## src/rtl/adapt_thresh_seq_pkg.sv

```systemverilog
// rtl/adapt_thresh_seq_pkg.sv - shared state encoding, mode codes and lag derivation
package adapt_thresh_seq_pkg;

    typedef enum logic [2:0] {
        ST_IDLE,
        ST_CLEAR,
        ST_RUN,
        ST_FLUSH,
        ST_DRAIN
    } state_t;

    localparam logic [1:0] MODE_ADAPT  = 2'd0;
    localparam logic [1:0] MODE_FIXED  = 2'd1;
    localparam logic [1:0] MODE_BYPASS = 2'd2;

    // A 5x5 window centre trails the input by two lines plus two pixels.
    function automatic int calc_lag(input int img_w);
        return 2 * img_w + 2;
    endfunction

    // The reserved code behaves as adaptive.
    function automatic logic [1:0] norm_mode(input logic [1:0] mode);
        case (mode)
            MODE_FIXED:  return MODE_FIXED;
            MODE_BYPASS: return MODE_BYPASS;
            default:     return MODE_ADAPT;
        endcase
    endfunction

endpackage

```

## src/rtl/adapt_thresh_seq_pos_ctr.sv

```systemverilog
// rtl/adapt_thresh_seq_pos_ctr.sv - centre-pixel row/col counter with border flag
module adapt_thresh_pos_ctr
    import adapt_thresh_seq_pkg::*;
#(
    parameter int IMG_W = 256,
    parameter int IMG_H = 256,
    parameter int RW    = $clog2(IMG_H),
    parameter int CW    = $clog2(IMG_W)
) (
    input  logic          i_clk,
    input  logic          i_rst,
    input  logic          i_clr,
    input  logic          i_adv,
    output logic [RW-1:0] o_row,
    output logic [CW-1:0] o_col,
    output logic          o_win_ok
);

    logic [RW-1:0] r_row;
    logic [CW-1:0] r_col;

    always_ff @(posedge i_clk or posedge i_rst) begin
        if (i_rst) begin
            r_row <= '0;
            r_col <= '0;
        end else if (i_clr) begin
            r_row <= '0;
            r_col <= '0;
        end else if (i_adv) begin
            if (r_col == CW'(IMG_W - 1)) begin
                r_col <= '0;
                r_row <= (r_row == RW'(IMG_H - 1)) ? '0 : r_row + 1'b1;
            end else begin
                r_col <= r_col + 1'b1;
            end
        end
    end

    assign o_row    = r_row;
    assign o_col    = r_col;
    assign o_win_ok = (r_row >= RW'(2)) && (r_row <= RW'(IMG_H - 3)) &&
                      (r_col >= CW'(2)) && (r_col <= CW'(IMG_W - 3));

endmodule

```

## src/rtl/adapt_thresh_seq.sv

```systemverilog
// rtl/adapt_thresh_seq.sv - frame sequencer for the 5x5 window-mean adaptive threshold
module adapt_thresh_seq
    import adapt_thresh_seq_pkg::*;
#(
    parameter int IMG_W    = 256,
    parameter int IMG_H    = 256,
    parameter int PIPE_LAT = 2
) (
    input  logic                     i_clk,
    input  logic                     i_rst,
    input  logic                     i_start,
    input  logic [1:0]               i_mode,
    input  logic [7:0]               i_fix_thr,
    input  logic                     i_pix_valid,
    output logic                     o_pix_ready,
    output logic                     o_dp_en,
    output logic                     o_dp_clr,
    output logic                     o_dp_zero,
    output logic [1:0]               o_mode,
    output logic [7:0]               o_thr,
    output logic                     o_out_valid,
    output logic                     o_win_ok,
    output logic [$clog2(IMG_H)-1:0] o_row,
    output logic [$clog2(IMG_W)-1:0] o_col,
    output logic                     o_busy,
    output logic                     o_frame_done
);

    localparam int RW   = $clog2(IMG_H);
    localparam int CW   = $clog2(IMG_W);
    localparam int NPIX = IMG_W * IMG_H;
    localparam int LAG  = calc_lag(IMG_W);
    localparam int IN_W = $clog2(NPIX + 1);
    localparam int FL_W = $clog2(LAG + 1);
    localparam int DR_W = $clog2(PIPE_LAT + 1);
    localparam int PE_W = 2 + RW + CW;

    state_t                     r_state;
    state_t                     w_next;
    logic [IN_W-1:0]            r_in_cnt;
    logic [FL_W-1:0]            r_fl_cnt;
    logic [FL_W-1:0]            r_lag_cnt;
    logic [DR_W-1:0]            r_dr_cnt;
    logic [1:0]                 r_mode;
    logic [7:0]                 r_thr;
    logic [PIPE_LAT-1:0][PE_W-1:0] r_pipe;

    logic          w_xfer;
    logic          w_last_pix;
    logic          w_fl_end;
    logic          w_dr_end;
    logic          w_adv;
    logic [RW-1:0] w_row;
    logic [CW-1:0] w_col;
    logic          w_win_ok;

    assign w_xfer     = (r_state == ST_RUN) && i_pix_valid;
    assign w_last_pix = w_xfer && (r_in_cnt == IN_W'(NPIX - 1));
    assign w_fl_end   = (r_fl_cnt == FL_W'(LAG - 1));
    assign w_dr_end   = (r_dr_cnt == DR_W'(PIPE_LAT - 1));
    // Enables beyond the first LAG ones each land a new window centre.
    assign w_adv      = o_dp_en && (r_lag_cnt == FL_W'(LAG));

    always_ff @(posedge i_clk or posedge i_rst) begin
        if (i_rst) begin
            r_state <= ST_IDLE;
        end else begin
            r_state <= w_next;
        end
    end

    always_comb begin
        w_next = r_state;
        case (r_state)
            ST_IDLE:  if (i_start) w_next = ST_CLEAR;
            ST_CLEAR: w_next = ST_RUN;
            ST_RUN:   if (w_last_pix) w_next = ST_FLUSH;
            ST_FLUSH: if (w_fl_end) w_next = ST_DRAIN;
            ST_DRAIN: if (w_dr_end) w_next = ST_IDLE;
            default:  w_next = ST_IDLE;
        endcase
    end

    always_comb begin
        o_pix_ready  = 1'b0;
        o_dp_en      = 1'b0;
        o_dp_clr     = 1'b0;
        o_dp_zero    = 1'b0;
        o_frame_done = 1'b0;
        o_busy       = (r_state != ST_IDLE);
        case (r_state)
            ST_CLEAR: o_dp_clr = 1'b1;
            ST_RUN: begin
                o_pix_ready = 1'b1;
                o_dp_en     = i_pix_valid;
            end
            ST_FLUSH: begin
                o_dp_en   = 1'b1;
                o_dp_zero = 1'b1;
            end
            ST_DRAIN: o_frame_done = w_dr_end;
            default: ;
        endcase
    end

    always_ff @(posedge i_clk or posedge i_rst) begin
        if (i_rst) begin
            r_in_cnt  <= '0;
            r_fl_cnt  <= '0;
            r_lag_cnt <= '0;
            r_dr_cnt  <= '0;
            r_mode    <= '0;
            r_thr     <= '0;
        end else if (r_state == ST_CLEAR) begin
            r_in_cnt  <= '0;
            r_fl_cnt  <= '0;
            r_lag_cnt <= '0;
            r_dr_cnt  <= '0;
            r_mode    <= norm_mode(i_mode);
            r_thr     <= i_fix_thr;
        end else begin
            if (w_xfer) r_in_cnt <= r_in_cnt + 1'b1;
            if (r_state == ST_FLUSH) r_fl_cnt <= r_fl_cnt + 1'b1;
            if (r_state == ST_DRAIN) r_dr_cnt <= r_dr_cnt + 1'b1;
            if (o_dp_en && (r_lag_cnt != FL_W'(LAG))) r_lag_cnt <= r_lag_cnt + 1'b1;
        end
    end

    adapt_thresh_pos_ctr #(
        .IMG_W (IMG_W),
        .IMG_H (IMG_H),
        .RW    (RW),
        .CW    (CW)
    ) u_pos_ctr (
        .i_clk    (i_clk),
        .i_rst    (i_rst),
        .i_clr    (o_dp_clr),
        .i_adv    (w_adv),
        .o_row    (w_row),
        .o_col    (w_col),
        .o_win_ok (w_win_ok)
    );

    // Tags travel alongside the datapath so they emerge with the matching result.
    always_ff @(posedge i_clk or posedge i_rst) begin
        if (i_rst) begin
            r_pipe <= '0;
        end else begin
            r_pipe[0] <= {w_adv, w_win_ok, w_row, w_col};
            for (int i = 1; i < PIPE_LAT; i++) begin
                r_pipe[i] <= r_pipe[i-1];
            end
        end
    end

    assign {o_out_valid, o_win_ok, o_row, o_col} = r_pipe[PIPE_LAT-1];
    assign o_mode = r_mode;
    assign o_thr  = r_thr;

endmodule

```

## config.mk

```make
export PLATFORM = asap7
export DESIGN_NAME = adapt_thresh_seq
export DESIGN_NICKNAME = d
export VERILOG_FILES = /design/src/rtl/adapt_thresh_seq_pkg.sv /design/src/rtl/adapt_thresh_seq_pos_ctr.sv /design/src/rtl/adapt_thresh_seq.sv
export SDC_FILE = /design/constraint.sdc
export NUM_CORES = 1
export LEC_CHECK = 0
export BUFFER_PORTS_ARGS = -buffer_cell BUFx4_ASAP7_75t_R
export CAP_MARGIN = 0
export CORE_MARGIN = 2
export CORE_UTILIZATION = 30
export CORNER = WC
export CTS_BUF_LIST = BUFx8_ASAP7_75t_R
export DETAILED_ROUTE_END_ITERATION = 7
export PLACE_DENSITY = 0.57
export SYNTH_ARGS = -nofsm -noshare
export SYNTH_HDL_FRONTEND = slang
export SYNTH_SLANG_ARGS = --single-unit
```

## constraint.sdc

```tcl
# times in ps, capacitances in fF
create_clock -name i_clk -period 1181 [get_ports i_clk]
set_clock_uncertainty 5 [all_clocks]
set_input_delay 59.05 -clock i_clk [delete_from_list [all_inputs] [get_ports i_clk]]
set_output_delay 59.05 -clock i_clk [all_outputs]
set_load 0.5 [all_outputs]
```

==> reports/summary.md, run 1 <==
For the total placed cells including tap cells, the log shows 690. After floorplanning, the core was sized to cover 230 um2. The post-route non-filler standard cell count was 706; the clock network power share was 38.7%. M2 is the most crowded layer.

For this run, asynchronously set or reset flops after synthesis account for 100%. The post-detailed-route wirelength per cell was 1.66 um. Half-perimeter wire length after placement: 843 um.

The clock insertion delay at the later pin of the skew report was 82 ps; the post-synthesis cell count was 466. The critical path goes through INVx1, OR3x1, INVx1, BUFx4. The post-route setup TNS is 0 ps, and the final period utilization is 59.6%.

Wires add up to 1170 um. The CTS sink count was 104. The most frequently used flop master after synthesis was DFFASRHQNx1.

The number of antenna diodes in the final layout is 0. Of the total synthesized cell area, the portion taken by XOR and XNOR cells is 2.74%. The synthesized netlist devotes 11.0% of its cell area to compound gates.

The run gives 373 um2 as the area enclosed by the die boundary. Remaining routing DRC violations: 0. The clock tree root buffer cell is BUFx8. The run gives 39.4 um2 as the area taken by flip-flops and latches. The sort of element at the start of the critical path is a flip-flop. The floorplan step set the die height to 19.3 um.

For the tightest slew margin relative to the limit, the log shows 29.0%. Among cell families on the critical path, the largest total delay comes from buffers and inverters. Highest-delay cell along the critical path: DFFASRHQNx1. The average instance in the mapped netlist occupies 0.151 um2. The fraction of M2 tracks used by global routing is 8.62%, and the buffers plus inverters on the worst setup path is 3.

The biggest area consumer among synthesized cells is DFFASRHQNx1. The mapped netlist covers 70.3 um2. By area the synthesized netlist is led by DFFASRHQNx1 (56%), INVx1 (5.2%), AND3x1 (3.9%).

The tools report the setup fix buffers added after clock tree synthesis as 0. Counting flops and latches in the post-synthesis netlist gives 104. The run gives 145 uW as the total chip power. Library cell with the highest instance count after synthesis: DFFASRHQNx1. Clock-pin slew was measured on the worst setup and hold paths at 31 ps.

Combinational cells account for 15.7% of the total power. Data on the critical path arrives at its endpoint at 640 ps. Cells with a size suffix above 1 make up 24.9% of the layout. The tools report the max-slew violation count as 0.

The tools report the maximum number of pins on one net before global-route repair as 60. Port buffering added 47 buffers. The proportion of total power due to net switching came out at 32.8%. The critical path class is flip-flop to output port. Before antenna repair, the detailed router went through 4 iterations. The run gives 3.98% as the all-layer global routing usage. Global routing consumed, on the M3 layer, 8.16% of the routing resources.

The fraction of synthesized cell area taken by the top area cell type is 56.1%, and the number of endpoints failing setup at the final stage is 0. For this configuration, the core starts out at a cell density of 30.5%. The commonest cells after synthesis are DFFASRHQNx1 (104), INVx1 (84), BUFx2 (37). Cell row count: 56. The logs give 48 for the number of ports placed on the die boundary and 0 for the count of instances resized after the clock tree is built.

The total via count in the routed design is 4,344. In this run the static leakage power is 0.841 uW. The deepest level of the CTS H-tree came out at 3. The logs give 9 for the total CTS buffers and 0 for the number of maximum-capacitance violations. For this run, the register share of the synthesized area comes to 56.1%. The run gives 1 as the Yosys warning count. The required arrival time at the worst endpoint came out at 1117 ps. The flow ran to the end, and the final reports show no timing, DRC or antenna violations. For the pin with the worst max-slew slack, the measured transition is 227 ps. After clock tree synthesis, the flow added hold-fix buffers numbering 0. The longest clock path from root to sink contains 2 buffers. Routability-driven placement finished with a final weighted congestion of 0.528.

Internal power comes to 96.7 uW. The post-synthesis share of cell area spent on and, or, nand and nor gates was 20.5%. The adder and majority gate portion of the synthesized area works out to 0%. Count of unique library cells instantiated by Yosys: 34.

In the final layout, the multi-input gates occupy 24.1 um2. Total grt overflow: 0. Kind of end point of the critical path: an output port. The area growth from synthesis to layout is 18.2%.

In this run, flip-flops and latches consume 45.6% of the power. The horizontal extent of the die is 19.3 um, and the vias per cell is 6.15. TritonCTS built the clock tree. The first global-routing pass estimated 1940 um of wire.

The number of nets in the final layout is 603, and the worst IR drop on VDD is 727 uV. Measured on the finished design, the core utilization comes to 36.1%. The post-route minimum period is 704 ps. After the first detailed-routing iteration, the DRC count stood at 144.

The analysis attributes to net switching a power of 47.7 uW. Final count of hold timing violations: 0. Setup repair after global routing left no endpoint under its margin. The cell repeated most along the worst path is INVx1. After filler insertion, the fill cell instance count of the layout stands at 1,049. The run gives 1.69% as the M4 demand-to-capacity share in global routing. Via count of the first global-routing pass: 3,922. The largest driver fanout on the critical path works out to 21.

In this run the remaining antenna-violating nets after routing total 0. Static timing analysis puts the maximum clock frequency at 1420 MHz. Power spread over the standard cell area amounts to 1750 nW/um2. For this run, the slowest stage of the critical path takes 151 ps. The combinational family with the most area after synthesis is simple AND/OR/NAND/NOR gates.

The worst hold path belongs to the class input port to flip-flop.
[final timing paths]
path	startpoint	endpoint	slack [ps]	depth (start not counted)
max in group asynchronous	i_rst	r_in_cnt[13]$_DFFE_PP0P_	949	3
worst max register to register	r_state[1]$_DFFE_PP0P_	o_thr[0]$_DFFE_PP0P_	552	5
worst max-delay path	r_state[1]$_DFFE_PP0P_	o_dp_clr	477	4
worst min-delay path	i_mode[0]	o_mode[1]$_DFFE_PP0P_	10	3
worst min register to register	r_pipe[15]$_DFF_PP0_	o_row[7]$_DFF_PP0_	56	1
min in group asynchronous	i_rst	o_thr[3]$_DFFE_PP0P_	15	2
[power by group through the flow]
| stage | sequential [uW] | clock [uW] | combinational [uW] |
|---|---|---|---|
| floorplan | 66.6 | 0 | 20.1 |
| global placement | 67.2 | 0 | 22.5 |
| detailed placement | 67.5 | 0 | 22.8 |
| CTS | 66.1 | 57.4 | 22.8 |
| global route | 66.6 | 60.1 | 24.3 |
| finish | 66.2 | 56.2 | 22.8 |
[flip-flops by register name (all words and copies together) (netlist names)]
register,cells
r_dr_cnt,2
r_pipe,18
o_out_valid,1
u_pos_ctr.o_col,8
o_col,8
o_thr,8
o_mode,2
r_fl_cnt,10
r_in_cnt,17
u_pos_ctr.o_row,8
r_state,3
r_lag_cnt,10
o_win_ok,1
o_row,8
[per-layer routing]
metal  vias up  wire [um]
M3         186        620
M5           0         23
M7           -          0
M6           0          0
M2        2486        446
M4          32         83
M1        1640          -
[cell type report]
class                   instances  share of cell area [%]
multi-input cells             236                    29.0
clock buffers                  10                    2.11
tie cells                     104                    5.48
well taps                     112                    3.93
clock inverters                 6                    1.56
inverters                      85                    4.55
flip-flops and latches        104                    47.5
repair buffers                 49                    5.97
[worst min-delay path, delay by kind of cell]
kind,cells,cell delay [ps]
buffers and inverters,1,28
AO/OA/AOI/OAI,1,12
AND/OR/NAND/NOR,1,23
[cells in the final DEF, fill, tap and decap left out, types with 2 or more instances in the layout]
cell,n
DFFASRHQNx1,104
TIEHIx1,104
INVx1,83
BUFx4,47
AND3x1,31
NAND2x1,25
OR3x1,20
AND2x2,19
OR4x1,18
OA21x2,18
OAI21x1,17
OR2x2,15
AO21x1,14
OA211x2,10
BUFx8,10
XOR2x2,9
OR5x1,7
NOR2x1,7
AND4x1,4
AND5x1,3
AOI21x1,3
XNOR2x2,3
INVx5,3
OAI22x1,2
AO32x1,2
OR4x2,2
[logic make-up after synthesis]
| logic type | after synthesis |
|---|---|
| XOR/XNOR | 12 |
| buffers and inverters | 125 |
| other | 1 |
| AND/OR/NAND/NOR | 155 |
| flip-flops | 104 |
| AO/OA/AOI/OAI | 69 |
[per-stage QoR]
step,hold WS [ps],worst slack (ps),area (um2)
after floorplan,62.2,628,74.8
after global placement,62.5,567,80.0
after CTS,8.39,472,83.1
after global routing,7.32,441,83.1
final,9.78,477,83.1
after detailed placement,62.7,554,80.0
No activity file was read; power rests on OpenSTA's default activity.
==> inputs of run 2 (changes only) <==
--- a/config.mk
+++ b/config.mk
@@ -12,7 +12,7 @@
 export CORNER = WC
 export CTS_BUF_LIST = BUFx8_ASAP7_75t_R
 export DETAILED_ROUTE_END_ITERATION = 7
-export PLACE_DENSITY = 0.57
+export PLACE_DENSITY = 0.59
 export SYNTH_ARGS = -nofsm -noshare
 export SYNTH_HDL_FRONTEND = slang
 export SYNTH_SLANG_ARGS = --single-unit
==> constraint.sdc (replaced) <==
# times in ps, capacitances in fF
create_clock -name i_clk -period 610 [get_ports i_clk]
set_clock_uncertainty 5 [all_clocks]
set_input_delay 30.5 -clock i_clk [delete_from_list [all_inputs] [get_ports i_clk]]
set_output_delay 30.5 -clock i_clk [all_outputs]
set_load 0.5 [all_outputs]
==> reports/summary.md, run 2 (synthesis results as in run 1) <==
Data on the critical path is required at its endpoint by 575 ps. The tree is rooted in a BUFx8. Power spread over the standard cell area amounts to 3430 nW/um2. Measured along the x axis, the die boundary spans 19.3 um. After clock tree synthesis, the clock-pin slew on the worst setup and hold paths is 32 ps.

The number of antenna diodes in the final layout is 0. TritonCTS built the clock tree. Setup total negative slack on the finished layout was measured at 0 ps.

The fmax is 1770 MHz. Ranked by flip-flop count, first place goes to r_pipe. The tools report the remaining routing DRC violations as 0. Counting the fill cells in the layout gives 1,080. The clock passes through at most 2 buffers. The floorplan step defined a core boundary enclosing 230 um2. The die covers 373 um2. For the M3 layer wire length in the routed design, the log shows 576 um. Summed over all cells, the static leakage comes to 0.853 uW. Summed over all layers, the global routing overflow is 0.

Leaving out fill and tap cells, the most frequent cells in the layout are DFFASRHQNx1 (104), TIEHIx1 (104), INVx1 (83). For the number of routed nets with antenna violations, the log shows 0. VDD sags by at most 1490 uV. STA classifies the critical path endpoint as an output port. The tree built by TritonCTS fans out to 104 sinks. The highest-delay cell along the critical path was DFFASRHQNx1. After detailed routing, the wire length on M2 is 458 um. The M4 wire length was 97 um. The setup fix buffers added after clock tree synthesis is 0. In this run the worst path has a maximum fanout of 13. The routed layout has 4,253 vias. The final layout contains 607 nets. Of the available clock period, the critical path in the final layout requires 92.6%.

The largest registers in the layout are r_pipe (18), r_in_cnt (17). Setup repair after global routing left no endpoint under its margin. For the pin with the worst max-slew slack, the measured transition is 268 ps. The clock period could shrink to 565 ps. The cell row count is 56, and the smallest setup slack after layout is 45.3 ps. The first TritonRoute pass finished after 4 iterations. Once the clock tree was built, the resizer swapped 0 gates to a different size. The run gives 3 as the deepest level of the CTS H-tree. The critical path class was flip-flop to output port.

The height of the die came out at 19.3 um. The final count of hold timing violations came out at 0. The first global-routing pass estimated 1940 um of wire.

The post-detailed-route wirelength per cell is 1.64 um. The tools report the worst-case setup slack after placement as 111 ps. In the routed layout, each cell is associated on average with a via count of 5.99.

Worst endpoint data arrival time: 529 ps. STA classifies the critical path startpoint as a flip-flop. Type of the tightest min-delay check: input port to async pin. Entering global routing, the biggest net connects 70 pins. Among the stages of the critical path, the cell type that occurs most often is INVx1.

Of the cells placed in the final design, the portion with a size suffix greater than 1 is 25.4%. The max-slew violation count was 0. For the number of endpoints failing setup at the final stage, the log shows 0. At the end of routability-driven placement, the weighted congestion stood at 0.542.

The via count of the first global-routing pass came out at 4,075. The tool flagged a number of max-cap violations equal to 0. For the tightest slew margin relative to the limit, the log shows 16.2%. Across every metal layer, demand over resource in global routing totals 3.98%.

For the worst-skew pair, the clock arrives at the later sink with an insertion delay of 83 ps. For the initial core utilization, the log shows 30.5%. The worst register-to-register path begins at r_in_cnt[1]$_DFFE_PP0P_. Traced cell by cell, the critical path runs through INVx1, OR3x1, INVx1, BUFx2, BUFx4. The detailed router finished its first iteration with 109 violations. The run finished with clean final reports. The number of ports placed on the die boundary came out at 48. The total CTS buffers came out at 9. From synthesis to final layout, the design area changed by 19.3%. For this run, the slowest stage of the critical path takes 152 ps.

The logs give 837 um for the half-perimeter wire length after placement and 1170 um for the detailed-route wire length. The number of flip-flops in the largest register was 18. The critical path starts at r_state[1]$_DFFE_PP0P_. The number of buffers added on ports came out at 47.
[run 2: cell types whose count changed in the layout (fill, tap and decap cells not counted)]
cell          before  now
CKINVDCx10         0    3
INVx6              0    2
BUFx2              1    4
BUFx5              0    1
INVx5              3    0
CKINVDCx5p33       1    0
CKINVDCx8          1    2
CKINVDCx6p67       1    0
BUFx8             10    9
[run 2: cell type report]
cell class | instances | area, um2 | area share [%]
Multi-Input combinational cell | 236 | 24.1 | 28.7
Tap cell | 112 | 3.27 | 3.89
Inverter | 85 | 3.78 | 4.50
Clock buffer | 9 | 1.57 | 1.88
Clock inverter | 7 | 1.92 | 2.29
Sequential cell | 104 | 39.4 | 47.0
Timing Repair Buffer | 53 | 5.29 | 6.31
Tie cell | 104 | 4.55 | 5.42
[run 2: layer usage]
metal | track usage (%) | share of wire (%) | vias to the layer above
M4 | 1.51 | 8.3 | 34
M3 | 7.91 | 49 | 209
M6 | 0 | 0 | 0
M5 | 1.29 | 2.9 | 0
M2 | 8.79 | 39 | 2362
M1 | - | - | 1648
M7 | 0 | 0 | -
[run 2: final timing paths]
check | to | slack [ps] | cells past startpoint
min in group i_clk | o_mode[0]$_DFFE_PP0P_ | 7 | 4
max | o_dp_clr | 45 | 5
min reg2reg | o_out_valid$_DFF_PP0_ | 59 | 1
max reg2reg | r_in_cnt[6]$_DFFE_PP0P_ | 103 | 6
min | o_thr[4]$_DFFE_PP0P_ | 6 | 2
max in group asynchronous | r_pipe[2]$_DFF_PP0_ | 398 | 3
[run 2: repair_timing]
action	in CTS	in global routing
setup endpoints to repair	0	0
hold buffers	1	0
hold endpoints to repair	2	0
[run 2: stage by stage]
step / hold slack [ps] / power [uW] / instances / instance area (um2) / utilization (%)
final: 5.62 / 288 / 710 / 83.9 / 36.4
after global routing: 2.85 / 300 / 710 / 83.9 / 36.4
after CTS: 3.08 / 291 / 710 / 83.9 / 36.4
after detailed placement: 62.6 / 174 / 693 / 80.3 / 34.9
after global placement: 62.3 / 174 / 693 / 80.3 / 34.9
after floorplan: 37.5 / 167 / 569 / 74.8 / -
[run 2: worst max-delay path: cells and delay by family (launching register included)]
family	cells	cell delay [ps]
buffers and inverters	4	230
DFF	1	152
and+or+nand+nor	1	64
[run 2: where the power goes]
group / switching (uW) / total, uW / leakage, uW / internal [uW]
Sequential: 14.0 / 128 / 0.203 / 114
Clock: 66.4 / 116 / 0.0502 / 49.4
Combinational: 19.9 / 44.5 / 0.599 / 23.9
Total: 100 / 288 / 0.853 / 187
